===== config.mk =====
export PLATFORM = asap7
export DESIGN_NAME = rr_sel_sched
export DESIGN_NICKNAME = d
export VERILOG_FILES = /design/src/rtl/rr_sel_sched.sv
export SDC_FILE = /design/constraint.sdc
export NUM_CORES = 1
export LEC_CHECK = 0
export BUFFER_PORTS_ARGS = -buffer_cell BUFx4_ASAP7_75t_R
export CAP_MARGIN = 10
export CELL_PAD_IN_SITES_DETAIL_PLACEMENT = 1
export CELL_PAD_IN_SITES_GLOBAL_PLACEMENT = 1
export CORE_MARGIN = 1
export CORE_UTILIZATION = 46
export CORNER = BC
export CTS_CLUSTER_DIAMETER = 20
export CTS_CLUSTER_SIZE = 12
export DETAILED_ROUTE_END_ITERATION = 10
export GPL_TIMING_DRIVEN = 0
export HOLD_SLACK_MARGIN = 12.0
export PLACE_DENSITY = 0.77
export SLEW_MARGIN = 20
export SYNTH_ARGS = -nofsm -noshare
export SYNTH_HDL_FRONTEND = slang
export SYNTH_SLANG_ARGS = --single-unit

===== constraint.sdc =====
# times in ps, capacitances in fF
create_clock -name clk -period 240 [get_ports clk]
set_input_delay 48 -clock clk [delete_from_list [all_inputs] [get_ports clk]]
set_output_delay 48 -clock clk [all_outputs]
set_load 1 [all_outputs]

===== src/rtl/rr_sel_sched.sv =====
// rr_sel_sched
// Round-robin select scheduler feeding the 2-bit select of a 4:1 mux.
// Four request lines are arbitrated fairly. The winner is held on sel for
// DWELL cycles, and a one-cycle GAP follows each grant so the mux output
// settles before the next channel is announced.
//
// Parameters
//   DWELL  cycles each grant is held (1..255)
// Ports
//   clk    rising-edge clock
//   rst_n  asynchronous active-low reset
//   en     enables the start of new grants
//   req    per-channel request, bit i requests mux input i
//   sel    registered mux select, holds the last granted index
//   grant  registered one-hot active grant, zero when no grant is active
//   busy   high while a grant is being held
//   done   one-cycle pulse in the GAP cycle after a dwell completes normally
module rr_sel_sched #(
   parameter int unsigned DWELL = 4
) (
   input  logic       clk,
   input  logic       rst_n,
   input  logic       en,
   input  logic [3:0] req,
   output logic [1:0] sel,
   output logic [3:0] grant,
   output logic       busy,
   output logic       done
);

   typedef enum logic [1:0] {
      S_IDLE  = 2'd0,
      S_DWELL = 2'd1,
      S_GAP   = 2'd2
   } state_t;

   localparam logic [7:0] CNT_LOAD = 8'(DWELL - 1);

   state_t     state, state_nx;
   logic [1:0] ptr, ptr_nx;
   logic [7:0] cnt, cnt_nx;
   logic [1:0] sel_nx;
   logic [3:0] grant_nx;
   logic       busy_nx;
   logic       done_nx;
   logic [1:0] win;
   logic       arb;

   // Search ptr+1, ptr+2, ptr+3, ptr; the nearest set bit wins. Walking from
   // the farthest candidate inward lets the nearest one overwrite the result.
   function automatic logic [1:0] rr_pick(input logic [3:0] r, input logic [1:0] p);
      logic [1:0] w;
      logic [1:0] idx;
      w = p;
      for (int k = 4; k >= 1; k--) begin
         idx = p + 2'(k);
         if (r[idx]) w = idx;
      end
      return w;
   endfunction

   function automatic logic [3:0] onehot(input logic [1:0] i);
      return 4'b0001 << i;
   endfunction

   assign win = rr_pick(req, ptr);
   assign arb = en && (|req);

   // Next-state and next-output decode
   always_comb begin
      state_nx = state;
      ptr_nx   = ptr;
      cnt_nx   = cnt;
      sel_nx   = sel;
      grant_nx = grant;
      busy_nx  = busy;
      done_nx  = 1'b0;
      case (state)
         S_IDLE, S_GAP: begin
            grant_nx = 4'b0000;
            busy_nx  = 1'b0;
            if (arb) begin
               state_nx = S_DWELL;
               sel_nx   = win;
               grant_nx = onehot(win);
               busy_nx  = 1'b1;
               cnt_nx   = CNT_LOAD;
            end else begin
               state_nx = S_IDLE;
            end
         end
         S_DWELL: begin
            // Losing the request wins over a normal end on the same edge.
            if (!req[sel]) begin
               state_nx = S_GAP;
               grant_nx = 4'b0000;
               busy_nx  = 1'b0;
               ptr_nx   = sel;
            end else if (cnt == 8'd0) begin
               state_nx = S_GAP;
               grant_nx = 4'b0000;
               busy_nx  = 1'b0;
               done_nx  = 1'b1;
               ptr_nx   = sel;
            end else begin
               cnt_nx = cnt - 8'd1;
            end
         end
         default: begin
            state_nx = S_IDLE;
            grant_nx = 4'b0000;
            busy_nx  = 1'b0;
         end
      endcase
   end

   // Registered state and outputs
   always_ff @(posedge clk or negedge rst_n) begin
      if (!rst_n) begin
         state <= S_IDLE;
         ptr   <= 2'd3;
         cnt   <= 8'd0;
         sel   <= 2'd0;
         grant <= 4'b0000;
         busy  <= 1'b0;
         done  <= 1'b0;
      end else begin
         state <= state_nx;
         ptr   <= ptr_nx;
         cnt   <= cnt_nx;
         sel   <= sel_nx;
         grant <= grant_nx;
         busy  <= busy_nx;
         done  <= done_nx;
      end
   end

endmodule


## Word-level counts from Yosys, hierarchy flattened

Index checks and enable logic that the tools add are counted.

- Bits in registers: 20
- Logic and storage cells: 64

- $add $sub $neg: 4
- Order comparisons: 4
- Equality and inequality tests: 7
- Shift operators: 1
- Multiplexer cells: 32
- Reductions and logical operators: 9

Operators with widths:

| kind | number |
|---|---|
| 8-bit 2-to-1 mux | 3 |
| 8-bit case mux with 2 select lines | 1 |
| 2-bit 2-to-1 mux | 7 |
| 2-bit by 3-bit < comparator with 1-bit output, second input constant | 4 |
| 4-bit 2-to-1 mux | 3 |
| 1-bit 2-to-1 mux | 11 |
| 1-bit binary-select mux with 2-bit select | 4 |
| 8-bit zero test | 1 |
| 4-bit case mux with 2 select lines | 1 |
| 8-bit by 1-bit subtractor with 8-bit output, second input constant | 1 |
| 2-bit inequality test, second input constant | 3 |
| 2-bit adder, second input constant | 2 |
| 2-bit case mux with 2 select lines | 1 |
| 2-bit AND reduction | 2 |
| 4-bit AND reduction | 1 |
| 4-bit OR reduction | 1 |
| 1-bit by 2-bit left shift with 4-bit output, first input constant | 1 |
| 3-bit inequality test, second input constant | 1 |
| 2-bit by 1-bit adder with 2-bit output, second input constant | 1 |
| 2-bit by 1-bit equality test with 1-bit output, second input constant | 1 |
| 2-bit equality test, second input constant | 1 |
| 2-bit zero test | 1 |
| 2-bit by 1-bit inequality test with 1-bit output, second input constant | 1 |
| 1-bit case mux with 2 select lines | 1 |
| 3 further kinds | 3 |

## Longest topological paths before layout

Gate-level depths: netlist of the first run.

- Depth in word-level cells: 9
- Gate-level depth with buffers: 6

## Worst setup path after synthesis of the first run

No wires, ideal clock.

- Path kind: flip-flop to flip-flop
- From: register cnt[1]
- To: register cnt[2]
- Setup time: 14.6 ps
- Data arrival time: 175.7 ps
- Data required time: 225.4 ps
- Setup slack: 49.6 ps
- Stages on the path, launching flop included: 6
- Clock period less this slack: 190.4 ps
- Cell sequence: DFFASRHQNx1 -> AND5x2 -> AND2x2 -> NAND3x1 -> AND4x2 -> OA22x2

- Word-level cells in the longest chain between the ends: 4
- Elaborated cells on any way between the ends: 7

RTL lines:

| item | line | source |
|---|---|---|
| from (decl) | 41 | `logic [7:0] cnt, cnt_nx;` |
| from (signal assigned) | 130 | `cnt <= cnt_nx;` |
| 8-bit by 1-bit subtractor with 8-bit output | 106 | `cnt_nx = cnt - 8'd1;` |
| 8-bit 2-to-1 mux | 99 | `end else if (cnt == 8'd0) begin` |
| 8-bit 2-to-1 mux | 94 | `if (!req[sel]) begin` |
| 8-bit case mux with 2 select lines | 78 | `case (state)` |

Several ways; a longest one is shown, not always the timed one. The select of a mux whose other input is x is not followed.
A chain may end at the register's enable or synchronous reset.

## Worst setup path in the final report of the first run

Same ends and word-level chain as after synthesis.

==> flow_metrics.tcl, run 1 <==
set metrics [dict create \
    status "completed" \
    maxSlewHeadroom 0.836 \
    dp_hpwl_um 248 \
    htreeDepth 1 \
    viasPerCell 5.94 \
    cts_sinks 19 \
    synth_area_um2 16.7 \
    setup_viol 0 \
    ctsHoldBuffers 0 \
    slew_viol_final 0 \
    synthDistinctLibCells 32 \
    clk_latency_ps 33 \
    final_nets 162 \
    wl_per_cell_um 1.56 \
    final_cell_mix "19 x INVx1, 19 x DFFASRHQNx1, 19 x TIEHIx1" \
    cp_top_family "simple AND/OR/NAND/NOR gates" \
    clk_pin_slew_worst_paths_ps 24 \
    num_antenna_cells 0 \
    start_util 0.469 \
    fin_skew_ps 2.59 \
    track_usage 0.0643 \
    min_period_ps 204 \
    p_leak_nw 9.84 \
    synth_top_area_share 0.431 \
    tightest_slew_ps 52.6 \
    grt_max_degree 20 \
    setup_tns_ps 0 \
    clockBufferDepth 2 \
    postCtsSetupRepairBufs 0 \
    path_buf_inv 0 \
    hold_viol 0 \
    nFillCells 279 \
    min_period_over_period 0.850 \
    critPathKind "register to register" \
    drt_iter0_markers 4 \
    p_per_area_nw_per_um2 28200 \
    worstSetupStartpointType "register" \
    drive_above_1_share 0.338 \
    via_count 1177 \
    die-area_um2 64.4 \
    avgSynthCellArea_um2 0.140 \
    first_pass_iters 2 \
    synthFlopType "DFFASRHQNx1" \
    grt_pass1_wl_um 526 \
    fin_hold_ws_ps 16.5 \
    first_global_vias 1212 \
    cp.arrival_ps 227 \
    hp-class "input port to asynchronous set/reset pin" \
    cts_tree "built" \
    rsz0062_at_grt "false" \
    synth_cells 119 \
    gp_congestion 0.493 \
    die-width_um 8.03 \
    cp_cell_sequence "AND5x2 -> AND2x2 -> NAND3x1 -> AND4x2 -> OA22x2" \
    post_cts_resize_count 0 \
    area_delta_synth_final_pct 22.1 \
    ys_warn_count 1 \
    fmax_mhz 4900 \
    ios 15 \
    setup.worst_path.end_class "register" \
    power_mw 0.575 \
    synth_top_area_cell "DFFASRHQNx1" \
    worst_ep_required_time_ps 264 \
    ir_drop_uv 6030 \
    async_flop_share 1.00 \
    cp_max_fo 8 \
    ys_ff_latch 19 \
    cap_viol_max_count 0 \
    slowest_delay_ps 62 \
    root_buffer "BUFx2" \
    drc 0 \
    die-height_um 8.03 \
    design.core.area_um2 35.6 \
    portBuffers 13 \
    fp-row-count 22 \
    wirelength_um 309 \
    antenna_left 0 \
    yosysSeqAreaShare 0.431 \
    synthTopCellsByArea "DFFASRHQNx1 43%, INVx1 5.0%, AND2x2 4.7%, AND3x1 4.7%, OA22x2 3.5%" \
    slowest_stage "DFFASRHQNx1" \
    grt_remaining_overflow 0 \
    cts_buffers 3 \
]
[sequential cells by signal, indices dropped and copies added, names as in the netlist]
name   count
state      2
sel        2
ptr        2
cnt        8
grant      4
done       1
[power breakdown]
group          leakage (nW)  switching, mW  internal (mW)
logic                  7.56          0.160          0.147
clock network         0.174         0.0362         0.0223
registers              2.10         0.0500          0.159
[cell usage after synthesis (2+ instances only)]
cell         instances
OA21x2               5
AOI21x1              4
AO32x1               2
DFFASRHQNx1         19
OA211x2              2
INVx2                3
AND4x2               2
OR3x1                4
BUFx2                2
AO21x1               5
OR2x2                2
AND2x2               9
OAI21x1              3
AOI211x1             3
OAI22x1              2
OA22x2               4
NAND3x1              2
NAND2x1              6
INVx1               19
AND3x1               9
[worst paths after layout]
| path | slack (ps) | startpoint | depth (start not counted) | endpoint |
|---|---|---|---|---|
| setup / recovery | 36 | cnt[1] | 5 | cnt[2] |
| hold / removal | 17 | rst_n | 1 | cnt[6] |
| setup reg to reg | 36 | cnt[1] | 5 | cnt[2] |
| hold reg to reg | 39 | grant[3] | 1 | grant[3] |
| max in group asynchronous | 197 | rst_n | 1 | ptr[1] |
| min in group clk | 39 | grant[3] | 1 | grant[3] |
[area by class of cell]
| class | instances | area [um2] | share of cell area |
|---|---|---|---|
| multi-input combinational | 73 | 8.14 | 0.399 |
| buffer | 3 | 0.233 | 0.0114 |
| inverter | 23 | 1.09 | 0.0536 |
| clock buffer | 4 | 0.292 | 0.0143 |
| sequential | 19 | 7.20 | 0.353 |
| tap | 44 | 1.28 | 0.0629 |
| timing repair buffer | 13 | 1.33 | 0.0650 |
| tie | 19 | 0.831 | 0.0407 |
[per-stage QoR]
stage / area (um2) / util / instances / setup slack (ps)
after CTS: 20.4 / 0.573 / 198 / 36.5
after floorplan: 17.5 / - / 137 / 49.6
after detailed placement: 20.1 / 0.565 / 194 / 38.3
after global routing: 20.4 / 0.573 / 198 / 31.4
final: 20.4 / 0.573 / 198 / 36.1
after global placement: 20.1 / 0.565 / 194 / 40.8
[routing by layer]
metal,vias to the layer above,share of wire,routed length (um),global-route usage
M1,460,-,-,-
M7,-,0,0,0
M4,13,0.078,24,0.0195
M3,57,0.50,155,0.133
M5,0,0.039,12,0.0271
M2,647,0.38,118,0.134
M6,0,0,0,0
[worst register-to-register path, delay by kind of cell (launching register included)]
family / cells / stage delay, ps
simple gates: 4 / 115
compound gates: 1 / 17
flops: 1 / 62
[kinds of logic after synthesis]
| family | after synthesis | synth area share |
|---|---|---|
| DFF | 19 | 0.431 |
| other | 1 | 0.00262 |
| AOI/OAI and AO/OA | 33 | 0.247 |
| and+or+nand+nor | 40 | 0.240 |
| buffers and inverters | 26 | 0.0794 |
(Power assumes the default switching activity.)
==> run 2: changes to the inputs <==
--- a/config.mk
+++ b/config.mk
@@ -5,19 +5,20 @@
 export SDC_FILE = /design/constraint.sdc
 export NUM_CORES = 1
 export LEC_CHECK = 0
+export ABC_AREA = 1
 export BUFFER_PORTS_ARGS = -buffer_cell BUFx4_ASAP7_75t_R
 export CAP_MARGIN = 10
 export CELL_PAD_IN_SITES_DETAIL_PLACEMENT = 1
 export CELL_PAD_IN_SITES_GLOBAL_PLACEMENT = 1
 export CORE_MARGIN = 1
-export CORE_UTILIZATION = 46
+export CORE_UTILIZATION = 47
 export CORNER = BC
 export CTS_CLUSTER_DIAMETER = 20
 export CTS_CLUSTER_SIZE = 12
 export DETAILED_ROUTE_END_ITERATION = 10
 export GPL_TIMING_DRIVEN = 0
 export HOLD_SLACK_MARGIN = 12.0
-export PLACE_DENSITY = 0.77
+export PLACE_DENSITY = 0.78
 export SLEW_MARGIN = 20
 export SYNTH_ARGS = -nofsm -noshare
 export SYNTH_HDL_FRONTEND = slang
==> constraint.sdc (replaced) <==
# times in ps, capacitances in fF
create_clock -name clk -period 195 [get_ports clk]
set_input_delay 39 -clock clk [delete_from_list [all_inputs] [get_ports clk]]
set_output_delay 39 -clock clk [all_outputs]
set_load 1 [all_outputs]
==> flow_metrics.tcl, run 2 <==
set metrics [dict create \
    p_switching_mw 0.645 \
    antenna_left 0 \
    final_cell_mix "25 x NAND2x1, 20 x NOR2x1, 19 x INVx1, 19 x DFFASRHQNx1, 19 x TIEHIx1" \
    fin_hold_ws_ps 20.3 \
    design.core.area_um2 43.0 \
    fp-row-count 24 \
    slowest_delay_ps 46 \
    grt_pass1_wl_um 654 \
    cap_viol_max_count 0 \
    clk_latency_ps 33 \
    maxSlewHeadroom 0.868 \
    p_seq_frac 0.207 \
    min_period_ps 194 \
    cp.arrival_ps 214 \
    dp_hpwl_um 286 \
    final_nets 226 \
    yosysSeqAreaShare 0.343 \
    portBuffers 14 \
    ys_warn_count 1 \
    regMostFlops "cnt" \
    synth_top_area_cell "DFFASRHQNx1" \
    setup_viol 0 \
    min_period_over_period 0.993 \
    worst_ep_required_time_ps 216 \
    area_delta_synth_final_pct 29.1 \
    fin_skew_ps 2.63 \
    cp_max_fo 8 \
    ir_drop_uv 8810 \
    track_usage 0.0678 \
    drt_iter0_markers 6 \
    via_count 1433 \
    hold_viol 0 \
    grt_max_degree 20 \
    place_ws_ps -9.02 \
    start_util 0.487 \
    crit_end "grant[1]" \
    wl_per_cell_um 1.45 \
    clockBufferDepth 2 \
    p_leak_nw 15.5 \
    yosysMostFrequentCell "NAND2x1" \
    setup.worst_path.end_class "register" \
    slowest_stage "DFFASRHQNx1" \
    ios 15 \
    grt_remaining_overflow 0 \
    num_antenna_cells 0 \
    synthFlopType "DFFASRHQNx1" \
    gp_congestion 0.521 \
    worstSetupStartpointType "register" \
    async_flop_share 1.00 \
    largestRegisters "cnt x8, grant x4" \
    slew_viol_final 0 \
    synth_cells 161 \
    final_common_cell "NAND2x1" \
    p_comb_frac 0.738 \
    critPathKind "register to register" \
    rsz0062_at_grt "true" \
    tightest_slew_ps 42.3 \
    r2r_cells 9 \
    ff2ff_setup_slack_ps 1 \
    hp-class "input port to asynchronous set/reset pin" \
    largest_reg_flops 8 \
    first_pass_iters 2 \
    status "completed" \
    fin_ws_ps 1.30 \
    die-area_um2 75.4 \
    die-height_um 8.68 \
    viasPerCell 5.39 \
    first_global_vias 1473 \
    root_buffer "BUFx2" \
    synthTopCellsByCount "26 x NAND2x1, 23 x NOR2x1, 20 x INVx1" \
    p_int_mw 0.675 \
    die-width_um 8.68 \
    crit_start "ptr[0]" \
    timing.rr.end "grant[1]" \
    cts_sinks 19 \
    clk_pin_slew_worst_paths_ps 23 \
    avgSynthCellArea_um2 0.130 \
    cp_cell_sequence "BUFx12 -> XOR2x1 -> INVx2 -> NOR2x2 -> NOR2x2 -> OAI21x1 -> NOR2x1 -> OAI21x1 -> OAI21x1" \
    htreeDepth 1 \
    synth_area_um2 21.0 \
    cpMostUsedCell "OAI21x1" \
    p_per_area_nw_per_um2 48700 \
    fmax_mhz 5160 \
    utilization 0.629 \
    r2r-start "ptr[0]" \
    synth_top_area_share 0.343 \
    swShare 0.489 \
    synthTopCellsByArea "DFFASRHQNx1 34%, NAND2x1 11%, NOR2x1 9.6%, OAI21x1 8.9%, NAND2x2 7.6%" \
    synthDistinctLibCells 27 \
    wirelength_um 385 \
    drive_above_1_share 0.381 \
    cts_tree "built" \
    ys_ff_latch 19 \
    power.share.clock 0.054 \
    drc 0 \
    cts_buffers 3 \
]
-- run 2: cell count changes after synthesis, moves of 4 or more --
cell     previous run  this run
OA22x2              4         0
OAI21x1             3        16
NAND2x1             6        26
NOR2x2              0         4
NOR2x1              1        23
OR3x1               4         0
AND2x2              9         2
AND3x1              9         1
NAND2x2             0        11
-- run 2: metal layers --
metal,track usage,up-vias,wire length (um)
M1,-,583,-
M2,0.129,786,137
M3,0.161,50,217
M4,0.0135,14,19
M5,0.0221,0,11
M6,0,0,0
M7,0,-,0
-- run 2: layout make-up --
| type | count | area, um2 |
|---|---|---|
| buffer | 3 | 0.452 |
| clock buffer | 4 | 0.292 |
| fill | 341 | 16.0 |
| inverter | 28 | 1.46 |
| multi-input combinational | 110 | 12.1 |
| sequential | 19 | 7.20 |
| tap | 48 | 1.40 |
| tie | 19 | 0.831 |
| timing repair buffer | 35 | 3.37 |
-- run 2: kinds of logic after synthesis --
family / count (synthesis) / synth area share
simple gates: 77 / 0.387
other cells: 1 / 0.00208
flops: 19 / 0.343
buf+inv: 31 / 0.0896
compound gates: 31 / 0.162
xor+xnor: 2 / 0.0160
-- run 2: critical path: cells and delay by family, from the launching register on --
kind / cells / cell delay [ps]
simple gates: 3 / 33
compound gates: 3 / 38
flops: 1 / 46
buf+inv: 2 / 38
xor+xnor: 1 / 23
-- run 2: through the flow --
stage | setup TNS (ps) | cells | instance area [um2] | total power, mW
5_1_grt | -24.0 | 266 | 27.1 | 1.37
3_3_place_gp | -56.3 | 241 | 24.6 | 1.08
4_1_cts | 0 | 257 | 26.2 | 1.25
2_1_floorplan | 0 | 179 | 21.8 | 0.973
6_report | 0 | 266 | 27.1 | 1.32
3_5_place_dp | -74.3 | 241 | 24.6 | 1.09
-- run 2: worst min path at each step --
stage	to	from	cells past startpoint	slack, ps
floorplan	ptr[0]	rst_n	0	13
global placement	state[1]	rst_n	1	48
detailed placement	grant[2]	rst_n	1	48
CTS	grant[2]	rst_n	2	19
global route	grant[2]	rst_n	2	19
finish	state[1]	rst_n	2	20
-- run 2: repair_timing --
item                                   4_1_cts  5_1_grt
setup endpoints to repair                   13       14
hold buffers                                 1        0
resized for setup                            6        2
endpoints found under the hold margin       19        0
pin swaps                                    8        7
setup buffers                               11        9
-- run 2: power by group through the flow --
stage	registers, mW	clock network (mW)	logic (mW)
after global placement	0.291	0	0.784
after global routing	0.278	0.0770	1.02
after CTS	0.279	0.0736	0.899
after floorplan	0.286	0	0.687
final	0.274	0.0715	0.975
after detailed placement	0.293	0	0.796
==> run 3: changes to the inputs <==
==> constraint.sdc (replaced) <==
# times in ps, capacitances in fF
create_clock -name clk -period 230 [get_ports clk]
set_input_delay 46 -clock clk [delete_from_list [all_inputs] [get_ports clk]]
set_output_delay 46 -clock clk [all_outputs]
set_load 1 [all_outputs]
==> flow_metrics.tcl, run 3 (synthesis results as in run 2) <==
set metrics [dict create \
    cp_max_fo 8 \
    start_util 0.487 \
    setup.worst_path.end_class "register" \
    htreeDepth 1 \
    area_delta_synth_final_pct 18.6 \
    gp_congestion 0.521 \
    via_count 1310 \
    clk_latency_ps 34 \
    viasPerCell 5.35 \
    track_usage 0.0640 \
    die-area_um2 75.4 \
    wl_m4_um 17 \
    design.core.area_um2 43.0 \
    drc 0 \
    post_cts_resize_count 0 \
    fmax_mhz 4860 \
    largest_reg_flops 8 \
    nFillCells 337 \
    min_period_ps 206 \
    portBuffers 14 \
    setup_viol 0 \
    clockBufferDepth 2 \
    worst_ep_required_time_ps 251 \
    final_cell_area_um2 24.9 \
    cap_viol_max_count 0 \
    postCtsSetupRepairBufs 0 \
    p_leak_nw 13.2 \
    ctsHoldBuffers 0 \
    cp.arrival_ps 227 \
    maxSlewHeadroom 0.803 \
    min_period_over_period 0.895 \
    worstSetupStartpointType "register" \
    num_antenna_cells 0 \
    first_pass_iters 2 \
    post_dp_cell_area_um2 24.6 \
    regMostFlops "cnt" \
    dp_hpwl_um 286 \
    setup_tns_ps 0 \
    ios 15 \
    die-width_um 8.68 \
    clk_pin_slew_worst_paths_ps 23 \
    critPathKind "register to register" \
    cts_buffers 3 \
    fin_skew_ps 2.54 \
    largestRegisters "cnt x8, grant x4" \
    dp_cells 241 \
    antenna_left 0 \
    wirelength_um 345 \
    final_nets 205 \
    tightest_slew_ps 63.1 \
    final_cell_mix "26 x NAND2x1, 23 x NOR2x1, 20 x INVx1" \
    grt_max_degree 20 \
    cts_tree "built" \
    status "completed" \
    ir_drop_uv 6610 \
    hp-class "input port to asynchronous set/reset pin" \
    wl_m2_um 126 \
    final_common_cell "NAND2x1" \
    wl_m3_um 191 \
    cts_sinks 19 \
    drt_iter0_markers 6 \
    hold_viol 0 \
    fp-row-count 24 \
    drive_above_1_share 0.289 \
    slew_viol_final 0 \
    wl_per_cell_um 1.41 \
    grt_pass1_wl_um 620 \
    utilization 0.578 \
    stdcell_count 245 \
    p_per_area_nw_per_um2 39100 \
    first_global_vias 1417 \
    root_buffer "BUFx2" \
    rsz0062_at_grt "false" \
    grt_remaining_overflow 0 \
    die-height_um 8.68 \
]
[run 3: changes by cell type in the layout (fill, tap and decap cells not counted), moves of 2 or more]
cell | before | now
NOR2x1 | 20 | 23
NOR2x2 | 7 | 4
BUFx3 | 18 | 0
BUFx6f | 3 | 1
[run 3: layout make-up]
type	count	area, um2	share of cell area
tie	19	0.831	0.0334
clock buffer	4	0.292	0.0117
inverter	28	1.40	0.0562
sequential	19	7.20	0.289
buffer	3	0.481	0.0193
multi-input combinational	110	11.9	0.476
timing repair buffer	14	1.43	0.0574
tap	48	1.40	0.0562
[run 3: path summary, 6_finish.rpt]
path | end | cells past startpoint | slack (ps) | start
setup reg to reg | cnt[4] | 7 | 24 | cnt[1]
setup / recovery | cnt[4] | 7 | 24 | cnt[1]
max in group asynchronous | ptr[0] | 1 | 193 | rst_n
hold / removal | state[1] | 1 | 15 | rst_n
hold reg to reg | sel[0] | 1 | 49 | sel[0]
min in group clk | sel[0] | 1 | 49 | sel[0]
[run 3: worst max-delay path, stage by stage, from the launching register on]
cell and delay [ps]:
DFFASRHQNx1 56, NAND2x2 15, OR4x2 38, NOR2x2 14
NAND2x2 11, AOI21x1 32, NAND2x1 12, NAND2x1 12
[run 3: stage by stage]
| stage | power (mW) | hold slack [ps] | setup WS, ps |
|---|---|---|---|
| floorplan | 0.825 | 20.2 | 39.7 |
| global placement | 0.912 | 49.0 | 24.2 |
| detailed placement | 0.923 | 49.7 | 23.6 |
| CTS | 0.984 | 14.4 | 23.2 |
| global route | 1.02 | 13.9 | 15.7 |
| finish | 0.973 | 15.5 | 24.2 |
[run 3: metal layers]
layer | track usage | part of all wire | up-vias
M1 | - | - | 541
M2 | 0.124 | 0.37 | 713
M3 | 0.148 | 0.55 | 42
M4 | 0.0140 | 0.049 | 14
M5 | 0.0209 | 0.029 | 0
M6 | 0 | 0 | 0
M7 | 0 | 0 | -
[run 3: where the power goes]
part           internal (mW)  switching [mW]  total (mW)
Sequential             0.186          0.0576       0.244
Clock                 0.0233          0.0371      0.0603
Combinational          0.259           0.410       0.669
